**config.mk**
```make
export PLATFORM = ihp-sg13g2
export DESIGN_NAME = serial_adder
export DESIGN_NICKNAME = d
export VERILOG_FILES = /design/src/rtl/serial_adder.sv
export SDC_FILE = /design/constraint.sdc
export NUM_CORES = 1
export LEC_CHECK = 0
export ABC_AREA = 1
export BUFFER_PORTS_ARGS = -buffer_cell sg13g2_buf_2
export CAP_MARGIN = 5
export CORE_UTILIZATION = 47
export CTS_BUF_LIST = sg13g2_buf_4 sg13g2_buf_8 sg13g2_buf_16
export CTS_CLUSTER_DIAMETER = 40
export DETAILED_ROUTE_END_ITERATION = 16
export HOLD_SLACK_MARGIN = 0.12
export PLACE_DENSITY_LB_ADDON = 0.3
export SYNTH_ARGS = -nofsm -noshare
export SYNTH_HDL_FRONTEND = slang
export SYNTH_SLANG_ARGS = --single-unit
```
**constraint.sdc**
```tcl
create_clock -name CLK -period 1.48 [get_ports CLK]
set_clock_uncertainty 0.15 [all_clocks]
set_input_delay 0.148 -clock CLK [delete_from_list [all_inputs] [get_ports CLK]]
set_output_delay 0.148 -clock CLK [all_outputs]
set_load 0.01 [all_outputs]
```
**src/rtl/serial_adder.sv**
```systemverilog
// Bit-serial ripple adder: streams two WIDTH-bit operands LSB-first through a
// single full-adder stage, recirculating its carry, and registers the result.

module fulladder (
  input  logic A,
  input  logic B,
  input  logic C_in,
  output logic S,
  output logic C_out
);

  assign S     = A ^ B ^ C_in;
  assign C_out = (A & B) | (C_in & (A ^ B));

endmodule

module serial_adder #(
  parameter int WIDTH = 8
) (
  input  logic             CLK,
  input  logic             RST,
  input  logic             START,
  input  logic [WIDTH-1:0] A_IN,
  input  logic [WIDTH-1:0] B_IN,
  input  logic             C_IN,
  output logic             BUSY,
  output logic             DONE,
  output logic [WIDTH-1:0] SUM,
  output logic             C_OUT
);

  localparam int CNT_W = $clog2(WIDTH) + 1;
  localparam logic [CNT_W-1:0] CNT_LAST = CNT_W'(WIDTH - 1);
  localparam logic [CNT_W-1:0] CNT_ONE  = CNT_W'(1);

  typedef enum logic [1:0] {
    S_IDLE = 2'd0,
    S_RUN  = 2'd1,
    S_FIN  = 2'd2
  } state_t;

  state_t           state_q, state_d;
  logic [WIDTH-1:0] a_sh_q, a_sh_d;
  logic [WIDTH-1:0] b_sh_q, b_sh_d;
  logic [WIDTH-1:0] sum_q, sum_d;
  logic [WIDTH-1:0] sum_shift;
  logic             cy_q, cy_d;
  logic             c_out_q, c_out_d;
  logic [CNT_W-1:0] cnt_q, cnt_d;
  logic             fa_s;
  logic             fa_c;

  fulladder u_fa (
    .A     (a_sh_q[0]),
    .B     (b_sh_q[0]),
    .C_in  (cy_q),
    .S     (fa_s),
    .C_out (fa_c)
  );

  // Each new sum bit enters at the MSB so that after WIDTH shifts bit 0 lands at SUM[0].
  generate
    if (WIDTH == 1) begin : g_sum_w1
      assign sum_shift = fa_s;
    end else begin : g_sum_wn
      assign sum_shift = {fa_s, sum_q[WIDTH-1:1]};
    end
  endgenerate

  always_comb begin
    state_d = state_q;
    a_sh_d  = a_sh_q;
    b_sh_d  = b_sh_q;
    sum_d   = sum_q;
    cy_d    = cy_q;
    c_out_d = c_out_q;
    cnt_d   = cnt_q;
    case (state_q)
      S_IDLE, S_FIN: begin
        if (START) begin
          a_sh_d  = A_IN;
          b_sh_d  = B_IN;
          cy_d    = C_IN;
          cnt_d   = '0;
          sum_d   = '0;
          state_d = S_RUN;
        end else begin
          state_d = S_IDLE;
        end
      end
      S_RUN: begin
        sum_d  = sum_shift;
        a_sh_d = a_sh_q >> 1;
        b_sh_d = b_sh_q >> 1;
        cy_d   = fa_c;
        cnt_d  = cnt_q + CNT_ONE;
        if (cnt_q == CNT_LAST) begin
          c_out_d = fa_c;
          state_d = S_FIN;
        end
      end
      default: state_d = S_IDLE;
    endcase
  end

  always_ff @(posedge CLK) begin
    if (RST) begin
      state_q <= S_IDLE;
      a_sh_q  <= '0;
      b_sh_q  <= '0;
      sum_q   <= '0;
      cy_q    <= 1'b0;
      c_out_q <= 1'b0;
      cnt_q   <= '0;
    end else begin
      state_q <= state_d;
      a_sh_q  <= a_sh_d;
      b_sh_q  <= b_sh_d;
      sum_q   <= sum_d;
      cy_q    <= cy_d;
      c_out_q <= c_out_d;
      cnt_q   <= cnt_d;
    end
  end

  assign BUSY  = (state_q == S_RUN);
  assign DONE  = (state_q == S_FIN);
  assign SUM   = sum_q;
  assign C_OUT = c_out_q;

endmodule

```
==> results of run 1 <==
[report_power, final]
part           internal, mW  switching [mW]  total [mW]
clock                 0.222           0.197       0.419
combinational        0.0935           0.113       0.206
sequential             1.23          0.0231        1.26
total                  1.55           0.332        1.88
[state kept, by name (all words and copies together) (netlist names)]
register,flops
SUM,8
a_sh_q,8
b_sh_q,8
cnt_q,4
state_q,2
C_OUT,1
cy_q,1
[path summary, 6_finish.rpt]
| kind | startpoint | end | slack [ns] | cells after the start |
|---|---|---|---|---|
| min reg2reg | cnt_q[3] | cnt_q[3] | 0.15 | 2 |
| min | cnt_q[3] | cnt_q[3] | 0.15 | 2 |
| max | state_q[0] | BUSY | 0.23 | 4 |
| max reg2reg | state_q[0] | SUM[7] | 0.31 | 5 |
[metal layers]
layer / vias up / global-route usage (%)
Metal2: 573 / 16.9
Metal3: 22 / 9.28
Metal4: 0 / 0
Metal5: - / 0
Metal1: 755 / -
[worst max-delay path: cells and delay by family (launching register included)]
family / cells / cell delay [ns]
buf+inv: 3 / 0.36
flops: 1 / 0.20
simple gates: 1 / 0.18
[final cells by class]
type                    count  area, um2  share of cell area [%]
multi-input cells         114       1080                    28.5
tie cells                  32        232                    6.14
flip-flops and latches     32       1570                    41.5
clock buffers               9        131                    3.45
inverters                  13       81.6                    2.16
repair buffers             64        691                    18.3
[cells in the mapped netlist (all sizes together)]
cell    count
dfrbpq     32
nor2       27
nor3       22
o21ai      21
nand2      18
inv        13
a21oi      10
buf        10
a22oi       9
nand3       4
nand2b      2
nand4       1
tiehi       1
[cells by family after synthesis]
| family | after synthesis |
|---|---|
| AO/OA/AOI/OAI | 40 |
| buffers and inverters | 23 |
| flip-flops | 32 |
| other | 1 |
| AND/OR/NAND/NOR | 74 |
[metrics by stage]
| step | worst slack [ns] | area, um2 | std cells |
|---|---|---|---|
| detailed placement | 0.344 | 3340 | 236 |
| global route | 0.130 | 3780 | 264 |
| finish | 0.227 | 3780 | 264 |
| global placement | 0.415 | 3340 | 236 |
| floorplan | 0.537 | 3130 | 201 |
| CTS | 0.219 | 3780 | 264 |
==> impl_metrics.tcl, run 1 <==
set metrics [dict create \
    syn_to_final_growth_pct 30.0 \
    wl_per_cell_um 20.1 \
    viasPerCell 5.11 \
    netlist_area_um2 2910 \
    grt_first_pass_wirelength_mm 8.63 \
    clk_pin_slew_worst_paths_ns 0.04 \
    grt_usage_pct 6.31 \
    wl_metal4_um 126 \
    die_h_um 114 \
    top_layer "Metal4" \
    synth_comb_area_leader "simple AND/OR/NAND/NOR gates" \
    min_path_type "register to register" \
    synthMuxAreaShare_pct 0 \
    post-cts-setup-buffer-count 0 \
    layout_min_cycle_time_ns 1.25 \
    antenna_found_initial 0 \
    dr_wl_metal3_mm 2.17 \
    path_cells "nand2_1, inv_2, buf_1, buf_2" \
    clk_path_buf_depth 2 \
    synth.top_cell.area_share_pct 53.9 \
    post_route_cells_drive_above_1_share_pct 23.9 \
    drc_errors 0 \
    vias 1350 \
    finalPower_mw 1.88 \
    row_count 20 \
    rsz0062_at_grt "false" \
    drv_slew 0 \
    max_slew_margin_pct 92.6 \
    drv_cap 0 \
    start_util_pct 49.2 \
    cts-root-buf "buf_4" \
    cp_data_arrival_time_ns 0.95 \
    worst_path_largest_cell_delay_ns 0.20 \
    drtIter0Drc 78 \
    yosysTopAreaCell "dfrbpq_1" \
    synth_compound_area_share_pct 13.0 \
    worst-setup-path-type "register to output port" \
    ctsResizeCount 0 \
    wl_metal2_mm 3.02 \
    numCtsBuffers 9 \
    synth_seq_area_share_pct 53.9 \
    first_pass_iters 4 \
    fin_crit_sh_pct 84.7 \
    max_freq_mhz 798 \
    fill_cells 320 \
    grt_overflow 0 \
    setup_viol 0 \
    holdWs_ns 0.152 \
    hpwl_mm 3.80 \
    nNetsFinal 286 \
    crit_path_top_delay_cell "dfrbpq_1" \
    synth_cell_type_count 21 \
    peakVddDrop_v 0.00647 \
    synth-simple-area-share_pct 24.0 \
    dieArea_um2 12900 \
    numPortBuffers 30 \
    core_area_um2 5910 \
    clock_latency_ns 0.22 \
    die_x_um 114 \
    synth_xor_xnor_area_share_pct 0 \
    wirelength_mm 5.31 \
    synth-seq-cells 32 \
    grt_max_degree 9 \
    hold_viol 0 \
    gp_congestion 0.484 \
    start_kind "register" \
    synthesis.instances 170 \
    status "complete, no violations" \
    taps 0 \
    netlist_top_cells_area "dfrbpq_1, o21ai_1, nor3_2" \
    cts_tree "done" \
    final_util_pct 63.9 \
    grt_pass1_vias 1424 \
    numClockSinks 32 \
    ys_warn_count 1 \
    crit_required_ns 1.18 \
    setup_tns_ns 0 \
    power_density_nw_per_um2 497 \
    cts.htree.levels 3 \
    end_kind "output port" \
    drv_fanout 0 \
    cts_hold_buf 19 \
    io_pins 31 \
    critPathMaxFanout 6 \
    diodes 0 \
    final_cell_mix "dfrbpq_1, tiehi, buf_2" \
    tightest_slew_ns 0.186 \
    leakagePower_nw 152 \
    drtAntennaViolNets 0 \
    syn_area_per_cell_um2 17.1 \
]
Power figures use the tool's default switching activity.
==> inputs of run 2 (changes only) <==
--- a/config.mk
+++ b/config.mk
@@ -5,7 +5,7 @@
 export SDC_FILE = /design/constraint.sdc
 export NUM_CORES = 1
 export LEC_CHECK = 0
-export ABC_AREA = 1
+export ABC_AREA = 0
 export BUFFER_PORTS_ARGS = -buffer_cell sg13g2_buf_2
 export CAP_MARGIN = 5
 export CORE_UTILIZATION = 47
==> constraint.sdc (replaced) <==
create_clock -name CLK -period 1.11 [get_ports CLK]
set_clock_uncertainty 0.15 [all_clocks]
set_input_delay 0.111 -clock CLK [delete_from_list [all_inputs] [get_ports CLK]]
set_output_delay 0.111 -clock CLK [all_outputs]
set_load 0.01 [all_outputs]
==> run 2 against run 1 <==
Against the previous run:
- the flow now finishes with violations (hold timing)
- total power up 38%
- non-clock buffer count up 8
- critical path type unchanged
- sequential cell count is the same
- largest cell class unchanged
- core utilization up 2.8 points
- via count fell by 3.6%
- clock power rose by 33%
- synthesized cell count fell by 8.2%
- sequential power increased by 33%
- wire length rose by 1.1%
- combinational power grew 76%
==> impl_metrics.tcl, run 2 <==
set metrics [dict create \
    numPortBuffers 30 \
    leakagePower_nw 151 \
    power_frac_comb_pct 14.0 \
    min_path_type "input port to register" \
    final_common_cell "nor2_1" \
    status "finished, violations left" \
    yosysMostFrequentCell "nor2_1" \
    crit_path_top_delay_cell "dfrbpq_1" \
    peakVddDrop_v 0.00985 \
    cts.htree.levels 3 \
    grt_first_pass_wirelength_mm 8.55 \
    row_count 20 \
    numClockSinks 32 \
    drtIter0Drc 36 \
    cp_common_cell "buf_16" \
    grt_usage_pct 5.79 \
    clk_path_buf_depth 2 \
    synthesis.instances 156 \
    ys_warn_count 1 \
    clock_latency_ns 0.22 \
    clk_pin_slew_worst_paths_ns 0.04 \
    vias 1302 \
    syn_area_per_cell_um2 19.5 \
    wirelength_mm 5.37 \
    hold_viol 1 \
    synth_seq_area_share_pct 51.5 \
    synth_flop_cell "dfrbpq_1" \
    top_layer "Metal4" \
    wl_metal2_mm 3.21 \
    stdcell_count 257 \
    dr_wl_metal3_mm 2.14 \
    synthTopCellsByCount "nor2_1, dfrbpq_1, a22oi_1, nor3_1" \
    critical_path_buf_inv_count 4 \
    die_h_um 115 \
    holdWs_ns -0.0215 \
    drv_cap 0 \
    design_area_um2 4050 \
    drv_fanout 0 \
    critPathMaxFanout 8 \
    synth-seq-cells 32 \
    viasPerCell 5.07 \
    syn_to_final_growth_pct 33.0 \
    synth.top_cell.area_share_pct 51.5 \
    final_cell_mix "nor2_1, buf_2, tiehi" \
    hpwl_mm 4.11 \
    grt_overflow 0 \
    cp_top_family "buffers and inverters" \
    seq_power_share_pct 64.4 \
    io_pins 31 \
    fin_crit_sh_pct 95.1 \
    yosysTopAreaCell "dfrbpq_1" \
    drc_errors 0 \
    drv_slew 0 \
    cts_tree "done" \
    pwr-share-clk_pct 21.6 \
    worst_path_largest_cell_delay_ns 0.17 \
    layout_min_cycle_time_ns 1.06 \
    rsz0062_at_grt "false" \
    worst-setup-path-type "register to output port" \
    postPlaceCellArea_um2 3450 \
    setup_viol 0 \
    cts_hold_buf 18 \
    post_route_cells_drive_above_1_share_pct 30.0 \
    netlist_area_um2 3040 \
    swShare_pct 17.3 \
    max_slew_margin_pct 92.9 \
    start_util_pct 50.2 \
    netlist_top_cells_area "dfrbpq_1, nor2_1, buf_8" \
    netSwitchingPower_mw 0.449 \
    first_pass_iters 4 \
    antenna_found_initial 0 \
    nNetsFinal 279 \
    crit_required_ns 0.85 \
    cellInternalPower_mw 2.14 \
    taps 0 \
    drtAntennaViolNets 0 \
    dieArea_um2 13300 \
    end_kind "output port" \
    cts-root-buf "buf_4" \
    grt_max_degree 9 \
    die_x_um 115 \
    tightest_slew_ns 0.177 \
    wl_per_cell_um 20.9 \
    path_cells "nand2b_2, inv_8, buf_16, buf_16, buf_8" \
    wl_metal4_um 13 \
    gp_congestion 0.473 \
    finalPower_mw 2.59 \
    numCtsBuffers 9 \
    cp_data_arrival_time_ns 0.79 \
    core_area_um2 6060 \
    violations "hold timing" \
    max_freq_mhz 947 \
    synth_cell_type_count 27 \
    start_kind "register" \
    grt_pass1_vias 1404 \
    diodes 0 \
    power_density_nw_per_um2 641 \
    dp_cells 221 \
]
## run 2: cell count changes after synthesis, sizes merged, moves of 6 or more
cell / change
nand2: -15
o21ai: -19
inv: -12
nor3: -6
nor2: +16
mux2: +14
## run 2: repair_timing
| item | in CTS | in global routing |
|---|---|---|
| setup buffers | 0 | 9 |
| hold endpoints to repair | 23 | 4 |
| endpoints found under the setup margin | 5 | 23 |
| resized for setup | 3 | 7 |
| pin swaps | 0 | 1 |
## run 2: area by class of cell
class                   instances  area, um2
tie cells                      32        232
multi-input cells             111       1200
flip-flops and latches         32       1570
inverters                       1       18.1
clock buffers                   9        131
repair buffers                 72        894
fillers                       317       2010
## run 2: power by group through the flow
stage,logic [mW],registers [mW],clock network [mW]
2_1_floorplan,0.243,1.68,0
6_report,0.363,1.67,0.559
3_3_place_gp,0.269,1.68,0
5_1_grt,0.396,1.67,0.625
3_5_place_dp,0.278,1.69,0
4_1_cts,0.323,1.67,0.578
## run 2: worst paths after layout
check / startpoint / to / slack (ns) / cells past startpoint
max reg2reg: state_q[0] / cnt_q[1] / 0.08 / 6
min reg2reg: b_sh_q[7] / b_sh_q[7] / 0.16 / 2
max: state_q[1] / BUSY / 0.05 / 5
min: START / state_q[0] / -0.02 / 3
## run 2: metrics by stage
| step | setup TNS [ns] | utilization (%) | hold slack [ns] | worst slack, ns |
|---|---|---|---|---|
| finish | 0 | 66.8 | -0.0215 | 0.0544 |
| global route | 0 | 66.8 | -0.0161 | 0.00336 |
| CTS | 0 | 64.2 | -0.0275 | 0.00829 |
| detailed placement | -0.00142 | 56.9 | 0.146 | -0.000767 |
| global placement | 0 | 56.9 | 0.142 | 0.0294 |
| floorplan | 0 | - | 0.0874 | 0.171 |
## run 2: per-layer routing
| layer | global-route usage, % | vias to the layer above |
|---|---|---|
| Metal5 | 0 | - |
| Metal2 | 15.8 | 569 |
| Metal1 | - | 725 |
| Metal3 | 8.36 | 8 |
| Metal4 | 0 | 0 |
## run 2: logic make-up (layout without fill, tap and decap cells)
kind of cell | after synthesis | count (layout) | share of synthesized area (%)
simple gates | 74 | 74 | 22.2
flops | 32 | 32 | 51.5
compound gates | 20 | 20 | 6.73
mux | 14 | 14 | 8.83
buf+inv | 12 | 82 | 9.01
xor+xnor | 3 | 3 | 1.43
other cells | 1 | 32 | 0.239
## run 2: tightest hold or removal path, stage by stage
cell,delay (ns)
buf_2,0.06
nand2b_1,0.06
a21oi_1,0.07
==> inputs of run 3 (changes only) <==
--- a/config.mk
+++ b/config.mk
@@ -13,7 +13,8 @@
 export CTS_CLUSTER_DIAMETER = 40
 export DETAILED_ROUTE_END_ITERATION = 16
 export HOLD_SLACK_MARGIN = 0.12
-export PLACE_DENSITY_LB_ADDON = 0.3
+export PLACE_DENSITY = 0.74
+export RECOVER_POWER = 100
 export SYNTH_ARGS = -nofsm -noshare
 export SYNTH_HDL_FRONTEND = slang
 export SYNTH_SLANG_ARGS = --single-unit
==> run 3 against run 2 <==
Against the previous run:
- the run now ends clean
- total power down 1.2%
- sequential cell count unchanged
- setup slack better by 0.0022 ns
- critical path depth unchanged
- first-iteration DRC count up 8.3%
- die area unchanged
- global-route usage down 0.35 points
- sequential share of layout area up 0.67 points
- largest power group unchanged
- highest routed layer unchanged
==> impl_metrics.tcl, run 3 (synthesis gave the netlist of run 2 again) <==
set metrics [dict create \
    peakVddDrop_v 0.00360 \
    final_cell_mix "nor2_1, tiehi, dfrbpq_1" \
    crit_required_ns 0.85 \
    setup_viol 0 \
    cp_data_arrival_time_ns 0.79 \
    cts_tree "done" \
    swShare_pct 16.7 \
    drv_fanout 0 \
    min_path_type "register to register" \
    status "complete, no violations" \
    drv_slew 0 \
    clk_pin_slew_worst_paths_ns 0.04 \
    wirelength_mm 4.88 \
    diodes 0 \
    clk_path_buf_depth 2 \
    end_kind "output port" \
    leakagePower_nw 154 \
    grt_first_pass_wirelength_mm 8.04 \
    cellInternalPower_mw 2.13 \
    fill_cells 317 \
    tightest_slew_ns 0.170 \
    row_count 20 \
    grt_usage_pct 5.44 \
    max_freq_mhz 949 \
    syn_to_final_growth_pct 30.7 \
    grt_max_degree 9 \
    grt_pass1_vias 1375 \
    numClockSinks 32 \
    drc_errors 0 \
    core_area_um2 6060 \
    fin_crit_sh_pct 94.9 \
    start_util_pct 50.2 \
    seq_power_share_pct 65.1 \
    numCtsBuffers 9 \
    numPortBuffers 30 \
    vias 1252 \
    place_ws_ns 0.0494 \
    drv_cap 0 \
    setup_ws_ns 0.0566 \
    final_common_cell "nor2_1" \
    critPathMaxFanout 7 \
    layout_min_cycle_time_ns 1.05 \
    grt_overflow 0 \
    drtAntennaViolNets 0 \
    max_slew_margin_pct 93.2 \
    io_pins 31 \
    power_density_nw_per_um2 644 \
    cts.htree.levels 3 \
    pwr-share-clk_pct 21.5 \
    worst-setup-path-type "register to output port" \
    die_x_um 115 \
    nNetsFinal 275 \
    postPlaceCellArea_um2 3480 \
    hold_viol 0 \
    cts-root-buf "buf_4" \
    drtIter0Drc 39 \
    wl_per_cell_um 19.3 \
    antenna_found_initial 0 \
    hpwl_mm 3.68 \
    power_frac_comb_pct 13.4 \
    viasPerCell 4.95 \
    design_area_um2 3980 \
    gp_congestion 0.481 \
    post_route_cells_drive_above_1_share_pct 24.9 \
    die_h_um 115 \
    setup_tns_ns 0 \
    taps 0 \
    rsz0062_at_grt "false" \
    netSwitchingPower_mw 0.428 \
    dieArea_um2 13300 \
    start_kind "register" \
    clock_latency_ns 0.22 \
    first_pass_iters 4 \
]
run 3: cell types whose count changed in the layout (fill, tap and decap cells not counted), sizes merged:
| cell | delta |
|---|---|
| buf | -5 |
| dlygate4sd3 | +1 |
run 3: path summary, 6_finish.rpt:
| check | from | end | slack [ns] | depth (start not counted) |
|---|---|---|---|---|
| max | state_q[1] | BUSY | 0.06 | 5 |
| min | SUM[0] | SUM[0] | 0.16 | 2 |
| max reg2reg | state_q[0] | a_sh_q[5] | 0.08 | 5 |
| min reg2reg | SUM[0] | SUM[0] | 0.16 | 2 |
run 3: layout make-up:
class	instances	area [um2]	area share, %
clock buffers	9	131	3.28
inverters	1	18.1	0.456
multi-input cells	111	1190	30.0
flip-flops and latches	32	1570	39.5
tie cells	32	232	5.84
repair buffers	68	833	20.9
run 3: critical path, stage by stage, from the launching register on:
cell	delay, ns
dfrbpq_1	0.17
nand2b_2	0.15
inv_8	0.05
buf_16	0.08
buf_16	0.07
buf_8	0.06
run 3: metal layers:
metal   global-route usage (%)  up-vias  wire length [um]
Metal5                       0        -                 0
Metal1                       -      721                 -
Metal2                    14.0      529              2700
Metal3                    8.44        2              2180
Metal4                       0        0                 1
run 3: power by group through the flow:
| stage | Combinational [mW] | Clock (mW) | Sequential [mW] |
|---|---|---|---|
| 5_1_grt | 0.378 | 0.615 | 1.67 |
| 6_report | 0.343 | 0.550 | 1.67 |
| 2_1_floorplan | 0.243 | 0 | 1.68 |
| 4_1_cts | 0.324 | 0.569 | 1.67 |
| 3_3_place_gp | 0.282 | 0 | 1.68 |
| 3_5_place_dp | 0.283 | 0 | 1.68 |
run 3: stage by stage:
step	cells	power, mW	utilization, %	hold slack (ns)
finish	253	2.56	65.6	0.158
global route	253	2.67	65.6	0.171
CTS	251	2.56	64.7	0.155
detailed placement	223	1.97	57.4	0.139
global placement	223	1.96	57.4	0.140
floorplan	187	1.92	-	0.0874
run 3: repair_timing:
| action | in CTS | in global routing |
|---|---|---|
| hold buffers | 19 | 0 |
| gates resized for setup | 1 | 4 |
| endpoints found under the setup margin | 1 | 1 |
| setup buffers | 0 | 2 |
| hold endpoints to repair | 32 | 0 |
